<file path="src/rtl/loader_pkg.sv">
// Shared types for the program loader: FSM state encoding and the default frame sync marker.
package loader_pkg;

  typedef enum logic [2:0] {
    S_IDLE,
    S_LEN,
    S_DATA,
    S_CHECK,
    S_DONE,
    S_ERR
  } state_t;

  localparam logic [7:0] DEF_SYNC_BYTE = 8'hA5;

endpackage

</file>
<file path="src/rtl/loader_word_packer.sv">
// Big-endian byte-to-word packer: shifts bytes in MSB-first and emits a one-cycle word_valid
// with the completed word, which is then held until the next word completes.
module loader_word_packer #(
  parameter int DATA_W = 32
) (
  input  logic              clk_in,
  input  logic              clr,
  input  logic              i_clear,
  input  logic              i_shift,
  input  logic [7:0]        i_byte,
  output logic              o_last_byte,
  output logic              o_word_valid,
  output logic [DATA_W-1:0] o_word
);

  localparam int BYTES  = DATA_W / 8;
  localparam int BCNT_W = (BYTES > 1) ? $clog2(BYTES) : 1;

  logic [DATA_W-1:0] r_shift;
  logic [DATA_W-1:0] r_word;
  logic [BCNT_W-1:0] r_cnt;
  logic              r_valid;
  logic [DATA_W-1:0] w_next;

  assign w_next       = (r_shift << 8) | DATA_W'(i_byte);
  assign o_last_byte  = (r_cnt == BCNT_W'(BYTES - 1));
  assign o_word_valid = r_valid;
  assign o_word       = r_word;

  always_ff @(posedge clk_in or posedge clr) begin
    if (clr) begin
      r_shift <= '0;
      r_word  <= '0;
      r_cnt   <= '0;
      r_valid <= 1'b0;
    end else begin
      r_valid <= 1'b0;
      if (i_clear) begin
        r_shift <= '0;
        r_cnt   <= '0;
      end else if (i_shift) begin
        r_shift <= w_next;
        if (o_last_byte) begin
          r_cnt   <= '0;
          r_word  <= w_next;
          r_valid <= 1'b1;
        end else begin
          r_cnt <= r_cnt + BCNT_W'(1);
        end
      end
    end
  end

endmodule

</file>
<file path="src/rtl/program_loader.sv">
// Framed byte-stream program loader: SYNC, LEN, data words, optional XOR checksum
// (enabled by defining LOADER_CHECKSUM_EN). Holds the CPU in reset while loading.
module program_loader
  import loader_pkg::*;
#(
  parameter int         ADDR_W         = 8,
  parameter int         DATA_W         = 32,
  parameter logic [7:0] SYNC_BYTE      = DEF_SYNC_BYTE,
  parameter int         TIMEOUT_CYCLES = 1_000_000
) (
  input  logic              clk_in,
  input  logic              clr,
  input  logic [7:0]        byte_data,
  input  logic              byte_valid,
  output logic              byte_ready,
  output logic              prog_write,
  output logic [ADDR_W-1:0] prog_addr,
  output logic [DATA_W-1:0] prog_data,
  output logic              cpu_hold,
  output logic              busy,
  output logic              load_done,
  output logic              load_err
);

  localparam int TMO_W = (TIMEOUT_CYCLES > 1) ? $clog2(TIMEOUT_CYCLES + 1) : 1;
  localparam int CNT_W = ((ADDR_W > 8) ? ADDR_W : 8) + 1;

  state_t            r_state;
  logic              r_byte_ready, r_busy, r_cpu_hold, r_load_done, r_load_err, r_last;
  logic [ADDR_W-1:0] r_index, r_prog_addr;
  logic [CNT_W-1:0]  r_words_left;
  logic [TMO_W-1:0]  r_tmo;
  logic [7:0]        r_chk;
  logic              w_accept, w_start, w_shift, w_in_frame, w_timeout, w_word_done;
  logic              w_last_byte, w_word_valid;
  logic [DATA_W-1:0] w_word;

  assign w_accept    = byte_valid & r_byte_ready;
  assign w_start     = (r_state == S_IDLE) && w_accept && (byte_data == SYNC_BYTE);
  assign w_shift     = (r_state == S_DATA) && !r_last && w_accept;
  assign w_word_done = w_shift & w_last_byte;
  assign w_in_frame  = (r_state == S_LEN) || (r_state == S_CHECK) ||
                       ((r_state == S_DATA) && !r_last);
  assign w_timeout   = (TIMEOUT_CYCLES != 0) && w_in_frame && !w_accept &&
                       (32'(r_tmo) == TIMEOUT_CYCLES - 1);

  loader_word_packer #(.DATA_W(DATA_W)) u_packer (
    .clk_in      (clk_in),
    .clr         (clr),
    .i_clear     (w_start),
    .i_shift     (w_shift),
    .i_byte      (byte_data),
    .o_last_byte (w_last_byte),
    .o_word_valid(w_word_valid),
    .o_word      (w_word)
  );

  assign byte_ready = r_byte_ready;
  assign prog_write = w_word_valid;
  assign prog_data  = w_word;
  assign prog_addr  = r_prog_addr;
  assign cpu_hold   = r_cpu_hold;
  assign busy       = r_busy;
  assign load_done  = r_load_done;
  assign load_err   = r_load_err;

  // Idle-gap counter between bytes; only meaningful inside a frame.
  always_ff @(posedge clk_in or posedge clr) begin
    if (clr)           r_tmo <= '0;
    else if (w_accept) r_tmo <= '0;
    else if (w_in_frame) r_tmo <= r_tmo + TMO_W'(1);
  end

  always_ff @(posedge clk_in or posedge clr) begin
    if (clr) begin
      r_state      <= S_IDLE;
      r_byte_ready <= 1'b1;
      r_busy       <= 1'b0;
      r_cpu_hold   <= 1'b0;
      r_load_done  <= 1'b0;
      r_load_err   <= 1'b0;
      r_last       <= 1'b0;
      r_index      <= '0;
      r_prog_addr  <= '0;
      r_words_left <= '0;
      r_chk        <= '0;
    end else begin
      r_load_done <= 1'b0;
      r_load_err  <= 1'b0;
      if (w_word_done) begin
        r_prog_addr  <= r_index;
        r_index      <= r_index + ADDR_W'(1);
        r_words_left <= r_words_left - CNT_W'(1);
      end
      if (w_shift) r_chk <= r_chk ^ byte_data;
      case (r_state)
        S_IDLE: if (w_start) begin
          r_state    <= S_LEN;
          r_busy     <= 1'b1;
          r_cpu_hold <= 1'b1;
        end
        S_LEN: if (w_timeout) begin
          r_state      <= S_ERR;
          r_byte_ready <= 1'b0;
          r_load_err   <= 1'b1;
        end else if (w_accept) begin
          r_words_left <= (byte_data == 8'h00) ? (CNT_W'(1) << ADDR_W) : CNT_W'(byte_data);
          r_index      <= '0;
          r_chk        <= byte_data;
          r_last       <= 1'b0;
          r_state      <= S_DATA;
        end
        S_DATA: if (r_last) begin
          // Final write strobe is on the bus this cycle; the frame is complete.
          r_last       <= 1'b0;
          r_state      <= S_DONE;
          r_byte_ready <= 1'b0;
          r_load_done  <= 1'b1;
          r_cpu_hold   <= 1'b0;
        end else if (w_timeout) begin
          r_state      <= S_ERR;
          r_byte_ready <= 1'b0;
          r_load_err   <= 1'b1;
        end else if (w_word_done && r_words_left == CNT_W'(1)) begin
`ifdef LOADER_CHECKSUM_EN
          r_state <= S_CHECK;
`else
          r_last  <= 1'b1;
`endif
        end
        S_CHECK: if (w_timeout || (w_accept && byte_data != r_chk)) begin
          r_state      <= S_ERR;
          r_byte_ready <= 1'b0;
          r_load_err   <= 1'b1;
        end else if (w_accept) begin
          r_state      <= S_DONE;
          r_byte_ready <= 1'b0;
          r_load_done  <= 1'b1;
          r_cpu_hold   <= 1'b0;
        end
        default: begin
          r_state      <= S_IDLE;
          r_byte_ready <= 1'b1;
          r_busy       <= 1'b0;
        end
      endcase
    end
  end

endmodule

</file>
<file path="config.mk">
export PLATFORM = asap7
export DESIGN_NAME = program_loader
export DESIGN_NICKNAME = d
export VERILOG_FILES = /design/src/rtl/loader_pkg.sv /design/src/rtl/loader_word_packer.sv /design/src/rtl/program_loader.sv
export SDC_FILE = /design/constraint.sdc
export NUM_CORES = 1
export LEC_CHECK = 0
export ABC_AREA = 1
export BUFFER_PORTS_ARGS = -buffer_cell BUFx3_ASAP7_75t_R
export CORE_MARGIN = 2
export CORE_UTILIZATION = 55
export CORNER = WC
export DETAILED_ROUTE_END_ITERATION = 10
export PLACE_DENSITY = 0.79
export SLEW_MARGIN = 0
export SYNTH_ARGS = -nofsm -noshare
export SYNTH_HDL_FRONTEND = slang
export SYNTH_SLANG_ARGS = --single-unit
export TNS_END_PERCENT = 100
</file>
<file path="constraint.sdc">
# times in ps, capacitances in fF
create_clock -name clk_in -period 850 [get_ports clk_in]
set_input_delay 170 -clock clk_in [delete_from_list [all_inputs] [get_ports clk_in]]
set_output_delay 170 -clock clk_in [all_outputs]
set_load 1 [all_outputs]
</file>
==> impl_results.md, run 1 <==
* Area post-placement at 104.2 um2
* CP cell instances: INVx1 > NAND2x2 > NOR2x1 > AND2x2 > INVx1 > NAND2x2 > NOR2x1 > AOI21x1 > OAI21x1
* # IOs at 57
* Unrepaired setup endpoints after global routing: no
* Status: finished clean
* TritonCTS Buffers at 17
* Leak at 1284 nW
* Finished layout cell area at 109.5 um2
* Critical Path Fanout Max at 13
* Vias in the first global route at 5,632
* Via count at 6,166
* Fillers at 815
* WS Path Type: reg2reg
* Net Switching at 0.06665 mW
* Mean post-synth cell area at 0.1442 um2
* CTS Hold Buffers Added at 0
* Post-route setup TNS at 0 ps
* Syn Inst Count at 642
* Worst r2r src: r_state[0]
* Die width at 16.97 um
* Sw Share at 27.59%
* Hold crit path type: in2reg
* Diode count at 0
* PD cells at 2205 nW/um2
* Initial DRC Count at 147
* Yosys warns at 1
* Core Footprint at 163.8 um2
* Power consumption at 0.2416 mW
* Cell variety after synth at 35
* Pin count of the biggest net entering global routing at 78
* Clk buf depth at 2
* Reg2reg setup slack at 185 ps
* CP Launch Type: flip-flop
* Final Hold Viols at 0
* Final Skew at 8.072 ps
* Tmin final at 664.9 ps
* Total gr overflow at 0
* Maximum VDD drop at 1094 uV
* M3 wire length at 862 um
* IO buf count at 56
* Data arrival time of the worst path at 775 ps
* First-pass iteration count of the detailed router at 4
* Worst-case reg-to-reg path depth at 9
* # DRC at 0
* Clock latency on the worst-skew pair at 123 ps
* Clk network pwr share at 59.1%
* Slowest stage cell on the critical path: DFFASRHQNx1
* Achievable Freq at 1504 MHz
* H-tree Lvls at 4
* Ys flop type: DFFASRHQNx1
* WL per Instance at 1.886 um
* Vias per inst at 6.652
* Req. time, crit path at 960 ps
* TritonCTS clock tree: done
* CP max stage delay at 113 ps
* Internal power at 0.1736 mW
* Die Y at 16.97 um
* Initial Util at 56.52%
* GPL Wtd Cong at 0.5900
* FF+latch count, synth at 121
* Min-delay src: byte_data[5]
* Finished Layout Cells at 927
* M4 WL at 199 um
* Post-synthesis sequential area ratio at 49.55%
* Post-synth ARST share at 100.0%
* First-pass GRT wire length at 2.800 mm
* Hold Path Sink: r_chk[5]
* Placed Cells at 895
* Clock Sink Count at 121
* Final period util at 78.23%
* Max_cap viols at 0
* Worst slew pin tran at 228.0 ps
* P&R area growth vs syn at 18.33%
* Share of cells above drive strength 1 at 19.69%
* Final setup fails at 0
* Clock root cell: BUFx4
* Total Routing Usage GR at 7.506%
* Post-cts sizing count at 0
* WHS Path Cells at 3
* Mapped cell area at 92.57 um2
* Antenna viol nets, final at 0
* NumNets Final at 831
* Die area at 288.1 um2
* Num rows at 47
* DRT M2 WL at 651 um
* Worst hold slack at 82.31 ps
* Reg2reg end: r_chk[5]
* Post-CTS Setup Bufs at 0
* Crit path capture type: flip-flop
* Gate power share at 4.3%
* Hpwl dp at 1.283 mm
* Worst slew margin at 28.76%
* Sequential share of power at 36.7%
* Clk slew on worst S/H paths at 23 ps
* Routed WL at 1.748 mm
* Slew Limit Fails at 0
power groups by stage:
| stage | combinational (mW) | sequential (mW) | clock, mW |
|---|---|---|---|
| 6_report | 0.0103 | 0.0886 | 0.143 |
| 3_5_place_dp | 0.0101 | 0.0906 | 0 |
| 4_1_cts | 0.0101 | 0.0886 | 0.144 |
| 2_1_floorplan | 0.00758 | 0.0909 | 0 |
| 5_1_grt | 0.0110 | 0.0885 | 0.148 |
| 3_3_place_gp | 0.0100 | 0.0906 | 0 |
placed cells by master (no fill, tap or decap), types with 4 or more instances in the layout:
cell type	instances
OR4x1	5
OR3x1	11
AND3x1	22
XOR2x2	13
BUFx10	17
AND2x2	19
INVx1	102
NAND2x2	4
AND4x1	5
DFFASRHQNx1	121
AO21x1	62
BUFx3	58
NAND3x1	5
NAND2x1	36
INVx2	6
OAI22x1	20
INVx5	5
NOR3x1	8
NOR2x1	94
AOI21x1	19
OA21x2	16
NOR2x2	4
BUFx2	5
TIEHIx1	121
OAI21x1	30
area by class of cell:
cell class / instances / area (um2) / share of cell area [%]
Tie cell: 121 / 5.293 / 4.832
Clock buffer: 21 / 4.097 / 3.740
Clock inverter: 11 / 1.254 / 1.145
Timing Repair Buffer: 63 / 5.438 / 4.965
Inverter: 110 / 4.986 / 4.552
Sequential cell: 121 / 45.87 / 41.87
Multi-Input combinational cell: 386 / 39.86 / 36.39
Tap cell: 94 / 2.741 / 2.502
worst max path at each step:
stage / end / startpoint / slack [ps] / cells after the start
2_1_floorplan: byte_ready / clr / 311 / 1
3_3_place_gp: r_chk[5] / r_state[0] / 213 / 9
3_5_place_dp: r_chk[5] / r_state[0] / 196 / 9
4_1_cts: r_chk[5] / r_state[0] / 192 / 9
5_1_grt: r_chk[5] / r_state[0] / 156 / 9
6_report: r_chk[5] / r_state[0] / 185 / 9
sequential cells by signal, summed over array words and instances, names as in the netlist:
register / cells
u_packer.o_word_valid: 1
busy: 1
u_packer.o_word: 32
cpu_hold: 1
r_state: 3
byte_ready: 1
load_err: 1
u_packer.r_cnt: 2
r_index: 8
prog_addr: 8
load_done: 1
u_packer.r_shift: 24
r_tmo: 20
r_chk: 8
r_words_left: 9
r_last: 1
routing by layer:
metal | part of all wire, % | vias to the layer above | GRT usage (%)
M6 | 0 | 0 | 0
M4 | 11 | 46 | 2.593
M2 | 37 | 3423 | 17.47
M7 | 0 | - | 0
M3 | 49 | 405 | 14.73
M5 | 2.0 | 0 | 1.925
M1 | - | 2292 | -
synthesized netlist by cell type, types with 2 or more instances:
library cell | n | area, um2
NAND2x1 | 36 | 3.149
OR3x1 | 11 | 0.9623
AOI21x1 | 19 | 2.216
NOR2x1 | 94 | 8.223
OR4x1 | 5 | 0.5103
AOI211x1 | 2 | 0.3499
BUFx3 | 5 | 0.4374
OA21x2 | 16 | 1.633
NOR3x1 | 8 | 1.283
OAI21x1 | 30 | 3.499
XOR2x2 | 13 | 2.085
AND2x2 | 19 | 1.662
NAND2x2 | 4 | 0.5832
AO21x1 | 62 | 5.424
AND3x1 | 22 | 1.925
INVx1 | 103 | 4.505
DFFASRHQNx1 | 121 | 45.87
INVx2 | 6 | 0.3499
OR2x2 | 2 | 0.1750
NOR2x2 | 4 | 0.5832
BUFx2 | 18 | 1.312
OAI22x1 | 20 | 2.916
NAND3x1 | 5 | 0.8019
AO221x1 | 2 | 0.2916
AND4x1 | 5 | 0.5103
cells by family after synthesis:
logic type	count (synthesis)	share of synthesized area, %
DFF	121	49.55
AOI/OAI and AO/OA	155	18.19
xor gates and xnor gates	14	2.426
and+or+nand+nor	217	22.44
other	1	0.04725
buffers and inverters	134	7.340
critical path: cells and delay by family (launching register included):
| kind | cells | cell delay (ps) |
|---|---|---|
| AO/OA/AOI/OAI | 2 | 48 |
| buffers and inverters | 2 | 149 |
| flip-flops | 1 | 113 |
| AND/OR/NAND/NOR | 5 | 337 |
through the flow:
step / setup WS, ps / utilization (%)
2_1_floorplan: 310.7 / -
3_3_place_gp: 213.3 / 63.62
3_5_place_dp: 195.9 / 63.62
4_1_cts: 192.3 / 66.88
5_1_grt: 156.3 / 66.88
6_report: 185.1 / 66.88
(Power assumes the default switching activity.)
==> run 2: changes to the inputs <==
Clock period 850 ps to 550 ps, I/O delays scaled along.
==> impl_results.md, run 2 (synthesis gave the netlist of run 1 again) <==
* Worst slew pin tran at 201.7 ps
* Maximum VDD drop at 1702 uV
* WL per Instance at 1.785 um
* Antenna viol nets, final at 0
* Die width at 16.97 um
* First-pass GRT wire length at 2.746 mm
* Worst-case reg-to-reg path depth at 8
* Total gr overflow at 0
* Finished Layout Cells at 931
* Final Skew at 7.795 ps
* Slew Limit Fails at 0
* GPL Wtd Cong at 0.5676
* Hpwl dp at 1.257 mm
* Vias per inst at 6.534
* Sequential share of power at 37.3%
* Hold crit path type: in2async
* Achievable Freq at 2016 MHz
* Num rows at 47
* Status: finished clean
* Clock root cell: BUFx4
* CP Launch Type: flip-flop
* # DRC at 0
* WS Path Type: reg2reg
* Initial Util at 56.52%
* Critical Path Fanout Max at 7
* Clock latency on the worst-skew pair at 123 ps
* TritonCTS clock tree: done
* Final period util at 90.18%
* Share of cells above drive strength 1 at 20.07%
* Commonest cells after routing, fill and taps aside: DFFASRHQNx1 (121), TIEHIx1 (121), INVx1 (102), NOR2x1 (94), AO21x1 (62)
* Req. time, crit path at 639 ps
* Clk network pwr share at 58.5%
* Tmin final at 496.0 ps
* Via count at 6,083
* Leak at 1299 nW
* Clk buf depth at 2
* Final setup fails at 0
* Clock Sink Count at 121
* # IOs at 57
* H-tree Lvls at 4
* PD cells at 3340 nW/um2
* Core Footprint at 163.8 um2
* Largest register FFs at 32
* Fillers at 810
* TritonCTS Buffers at 17
* IO buf count at 56
* Crit path capture type: flip-flop
* P&R area growth vs syn at 18.62%
* Post-CTS Setup Bufs at 0
* Unrepaired setup endpoints after global routing: no
* Data arrival time of the worst path at 585 ps
* Pin count of the biggest net entering global routing at 67
* Total Routing Usage GR at 7.287%
* Final Hold Viols at 0
* CTS Hold Buffers Added at 0
* Clk slew on worst S/H paths at 22 ps
* Vias in the first global route at 5,605
* Routed WL at 1.662 mm
* Diode count at 0
* First-pass iteration count of the detailed router at 4
* Post-route setup TNS at 0 ps
* Max_cap viols at 0
* Die area at 288.1 um2
* Net Switching at 0.09564 mW
* Initial DRC Count at 250
* NumNets Final at 836
* Worst slew margin at 36.96%
* Gate power share at 4.2%
* Sw Share at 26.08%
* Die Y at 16.97 um
* Post-cts sizing count at 0
* Placed Cells at 900
* Internal power at 0.2698 mW
run 2: path summary, 6_finish.rpt:
| kind | from | slack (ps) | to |
|---|---|---|---|
| hold / removal | clr | 25 | r_chk[5] |
| setup / recovery | r_state[0] | 54 | r_tmo[10] |
| min in group clk_in | byte_data[5] | 25 | r_chk[5] |
| max in group asynchronous | clr | 353 | r_index[5] |
| setup reg to reg | r_state[0] | 54 | r_tmo[10] |
| hold reg to reg | cpu_hold | 85 | cpu_hold |
run 2: cell type report:
type	count	area, um2	share of cell area [%]
Clock inverter	8	0.7436	0.6772
Inverter	110	4.986	4.541
Multi-Input combinational cell	386	39.86	36.30
Timing Repair Buffer	68	6.036	5.497
Tap cell	94	2.741	2.496
Sequential cell	121	45.87	41.77
Tie cell	121	5.293	4.820
Clock buffer	23	4.272	3.891
run 2: metrics by stage:
stage	util (%)	hold WS [ps]	power (mW)	setup WS (ps)	instance area, um2
after floorplan	-	80.45	0.1516	70.71	97.83
after global placement	63.98	83.90	0.1551	66.48	104.8
after detailed placement	63.98	84.81	0.1552	59.91	104.8
after CTS	67.04	22.18	0.3691	56.19	109.8
after global routing	67.04	22.36	0.3773	34.70	109.8
final	67.04	24.70	0.3667	54.00	109.8
run 2: power by group through the flow:
| stage | registers [mW] | clock network (mW) | logic, mW |
|---|---|---|---|
| 2_1_floorplan | 0.140 | 0 | 0.0113 |
| 3_3_place_gp | 0.140 | 0 | 0.0152 |
| 3_5_place_dp | 0.140 | 0 | 0.0153 |
| 4_1_cts | 0.137 | 0.217 | 0.0153 |
| 5_1_grt | 0.137 | 0.224 | 0.0166 |
| 6_report | 0.137 | 0.214 | 0.0155 |
run 2: routing by layer:
layer  vias to the layer above  track usage, %  wire, um  part of all wire, %
M5                           0           1.727        29                  1.7
M6                           0               0         0                    0
M2                        3380           17.13       624                   38
M4                          49           2.332       178                   11
M3                         353           14.40       830                   50
M7                           -               0         0                    0
M1                        2301               -         -                    -
run 2: critical path, cell delays in order, from the launching register on:
cell and delay (ps):
DFFASRHQNx1 109, INVx1 48, NAND2x2 45, OAI21x1 55
OAI21x1 47, INVx1 46, AND2x2 47, NAND2x1 23
AND3x1 42
==> run 3: changes to the inputs <==
Settings changed: CELL_PAD_IN_SITES_DETAIL_PLACEMENT from default to 1, CELL_PAD_IN_SITES_GLOBAL_PLACEMENT from default to 1, CORE_UTILIZATION 55 to 44, PLACE_DENSITY 0.79 to default, PLACE_DENSITY_LB_ADDON from default to 0.1.
==> impl_results.md, run 3 (synthesis gave the netlist of run 1 again) <==
* Status: finished clean
* Slew Limit Fails at 0
* NumNets Final at 841
* Post-CTS Setup Bufs at 0
* # IOs at 57
* Critical Path Source: r_state[1]
* Final Skew at 7.706 ps
* Worst Setup EP: r_chk[5]
* Largest register FFs at 32
* CTS Hold Buffers Added at 0
* Diode count at 0
* Vias per inst at 6.444
* Final Hold Viols at 0
* GPL Wtd Cong at 0.5876
* Data arrival time of the worst path at 586 ps
* Num rows at 53
* Die width at 18.50 um
* Post-cts sizing count at 0
* Pin count of the biggest net entering global routing at 73
* Clk slew on worst S/H paths at 22 ps
* M4 WL at 95 um
* Post-route setup TNS at 0 ps
* # DRC at 0
* Clock root cell: BUFx4
* Hold crit path type: in2reg
* Hpwl dp at 1.422 mm
* DRT M2 WL at 695 um
* Initial DRC Count at 121
* Routed WL at 1.899 mm
* Worst slew margin at 25.50%
* Worst hold slack at 26.07 ps
* Crit path capture type: flip-flop
* Maximum VDD drop at 1440 uV
* First-pass iteration count of the detailed router at 4
* Tmin final at 500.8 ps
* Total Routing Usage GR at 6.917%
* Core Footprint at 206.3 um2
* Unrepaired setup endpoints after global routing: no
* Final setup fails at 0
* Clk buf depth at 2
* TritonCTS Buffers at 17
* CP Launch Type: flip-flop
* Commonest cells after routing, fill and taps aside: DFFASRHQNx1 (121), TIEHIx1 (121), INVx1 (102), NOR2x1 (94), AO21x1 (62)
* Worst slew pin tran at 238.4 ps
* Achievable Freq at 1997 MHz
* Req. time, crit path at 635 ps
* Final period util at 91.06%
* Worst-case reg-to-reg path depth at 9
* WS Path Type: reg2reg
* Total gr overflow at 0
* Reg2reg end: r_chk[5]
* Reg2reg setup slack at 49 ps
* Die Y at 18.50 um
* M3 wire length at 1.030 mm
* Worst r2r src: r_state[1]
* Clock latency on the worst-skew pair at 123 ps
* Clock Sink Count at 121
* TritonCTS clock tree: done
* Die area at 342.4 um2
* Share of cells above drive strength 1 at 20.64%
* Leak at 1311 nW
* Via count at 6,115
* Antenna viol nets, final at 0
* Vias in the first global route at 6,101
* P&R area growth vs syn at 19.56%
* Initial Util at 44.87%
* Max_cap viols at 0
* First-pass GRT wire length at 3.088 mm
* PD cells at 3383 nW/um2
* IO buf count at 56
* WL per Instance at 2.001 um
* Critical Path Fanout Max at 24
* H-tree Lvls at 4
## run 3: cell count changes in the layout (fill, tap and decap cells not counted)
cell and delta:
BUFx2 +5, INVx5 -1, INVx6 -1, BUFx10 +1
INVx4 +2
## run 3: layout make-up
class                           instances  area [um2]
Fill cell                            1426       95.64
Clock buffer                           24       4.476
Multi-Input combinational cell        386       39.86
Inverter                              110       4.986
Clock inverter                          8      0.6998
Sequential cell                       121       45.87
Tie cell                              121       5.293
Tap cell                              106       3.091
Timing Repair Buffer                   73       6.401
## run 3: where the power goes
part | leakage (nW) | total (mW) | internal, mW | switching [mW]
registers | 281 | 0.137 | 0.137 | 0
clock network | 102 | 0.222 | 0.136 | 0.0859
logic | 928 | 0.0158 | 0.00287 | 0.0120
## run 3: worst max-delay path, cell delays in order, from the launching register on
cell	delay [ps]
DFFASRHQNx1	110
NOR2x2	40
NAND2x2	35
NOR2x2	40
NAND2x2	47
BUFx6f	68
NAND2x2	50
NOR2x1	29
AOI21x1	22
OAI21x1	16
## run 3: worst min-delay path by stage
stage / start / to / slack, ps / cells after the start
3_5_place_dp: cpu_hold / cpu_hold / 86 / 1
5_1_grt: byte_data[5] / r_chk[5] / 20 / 3
2_1_floorplan: cpu_hold / cpu_hold / 80 / 1
3_3_place_gp: cpu_hold / cpu_hold / 84 / 1
6_report: byte_data[5] / r_chk[5] / 26 / 3
4_1_cts: byte_data[5] / r_chk[5] / 22 / 3
## run 3: per-layer routing
| metal | GRT usage, % | share of wire, % | vias to the layer above |
|---|---|---|---|
| M5 | 2.556 | 3.8 | 2 |
| M1 | - | - | 2312 |
| M2 | 13.96 | 37 | 3512 |
| M4 | 1.850 | 5.0 | 72 |
| M3 | 15.10 | 54 | 215 |
| M6 | 0 | 0 | 2 |
| M7 | 0.1489 | 0.21 | - |
## run 3: per-stage QoR
step / cell area, um2 / setup slack (ps) / std cells / power (mW) / utilization, %
floorplan: 97.83 / 70.71 / 762 / 0.1516 / -
global placement: 105.5 / 69.88 / 917 / 0.1555 / 51.13
detailed placement: 105.5 / 55.61 / 917 / 0.1555 / 51.13
CTS: 110.7 / 52.97 / 949 / 0.3776 / 53.64
global route: 110.7 / 28.13 / 949 / 0.3862 / 53.64
finish: 110.7 / 49.19 / 949 / 0.3744 / 53.64
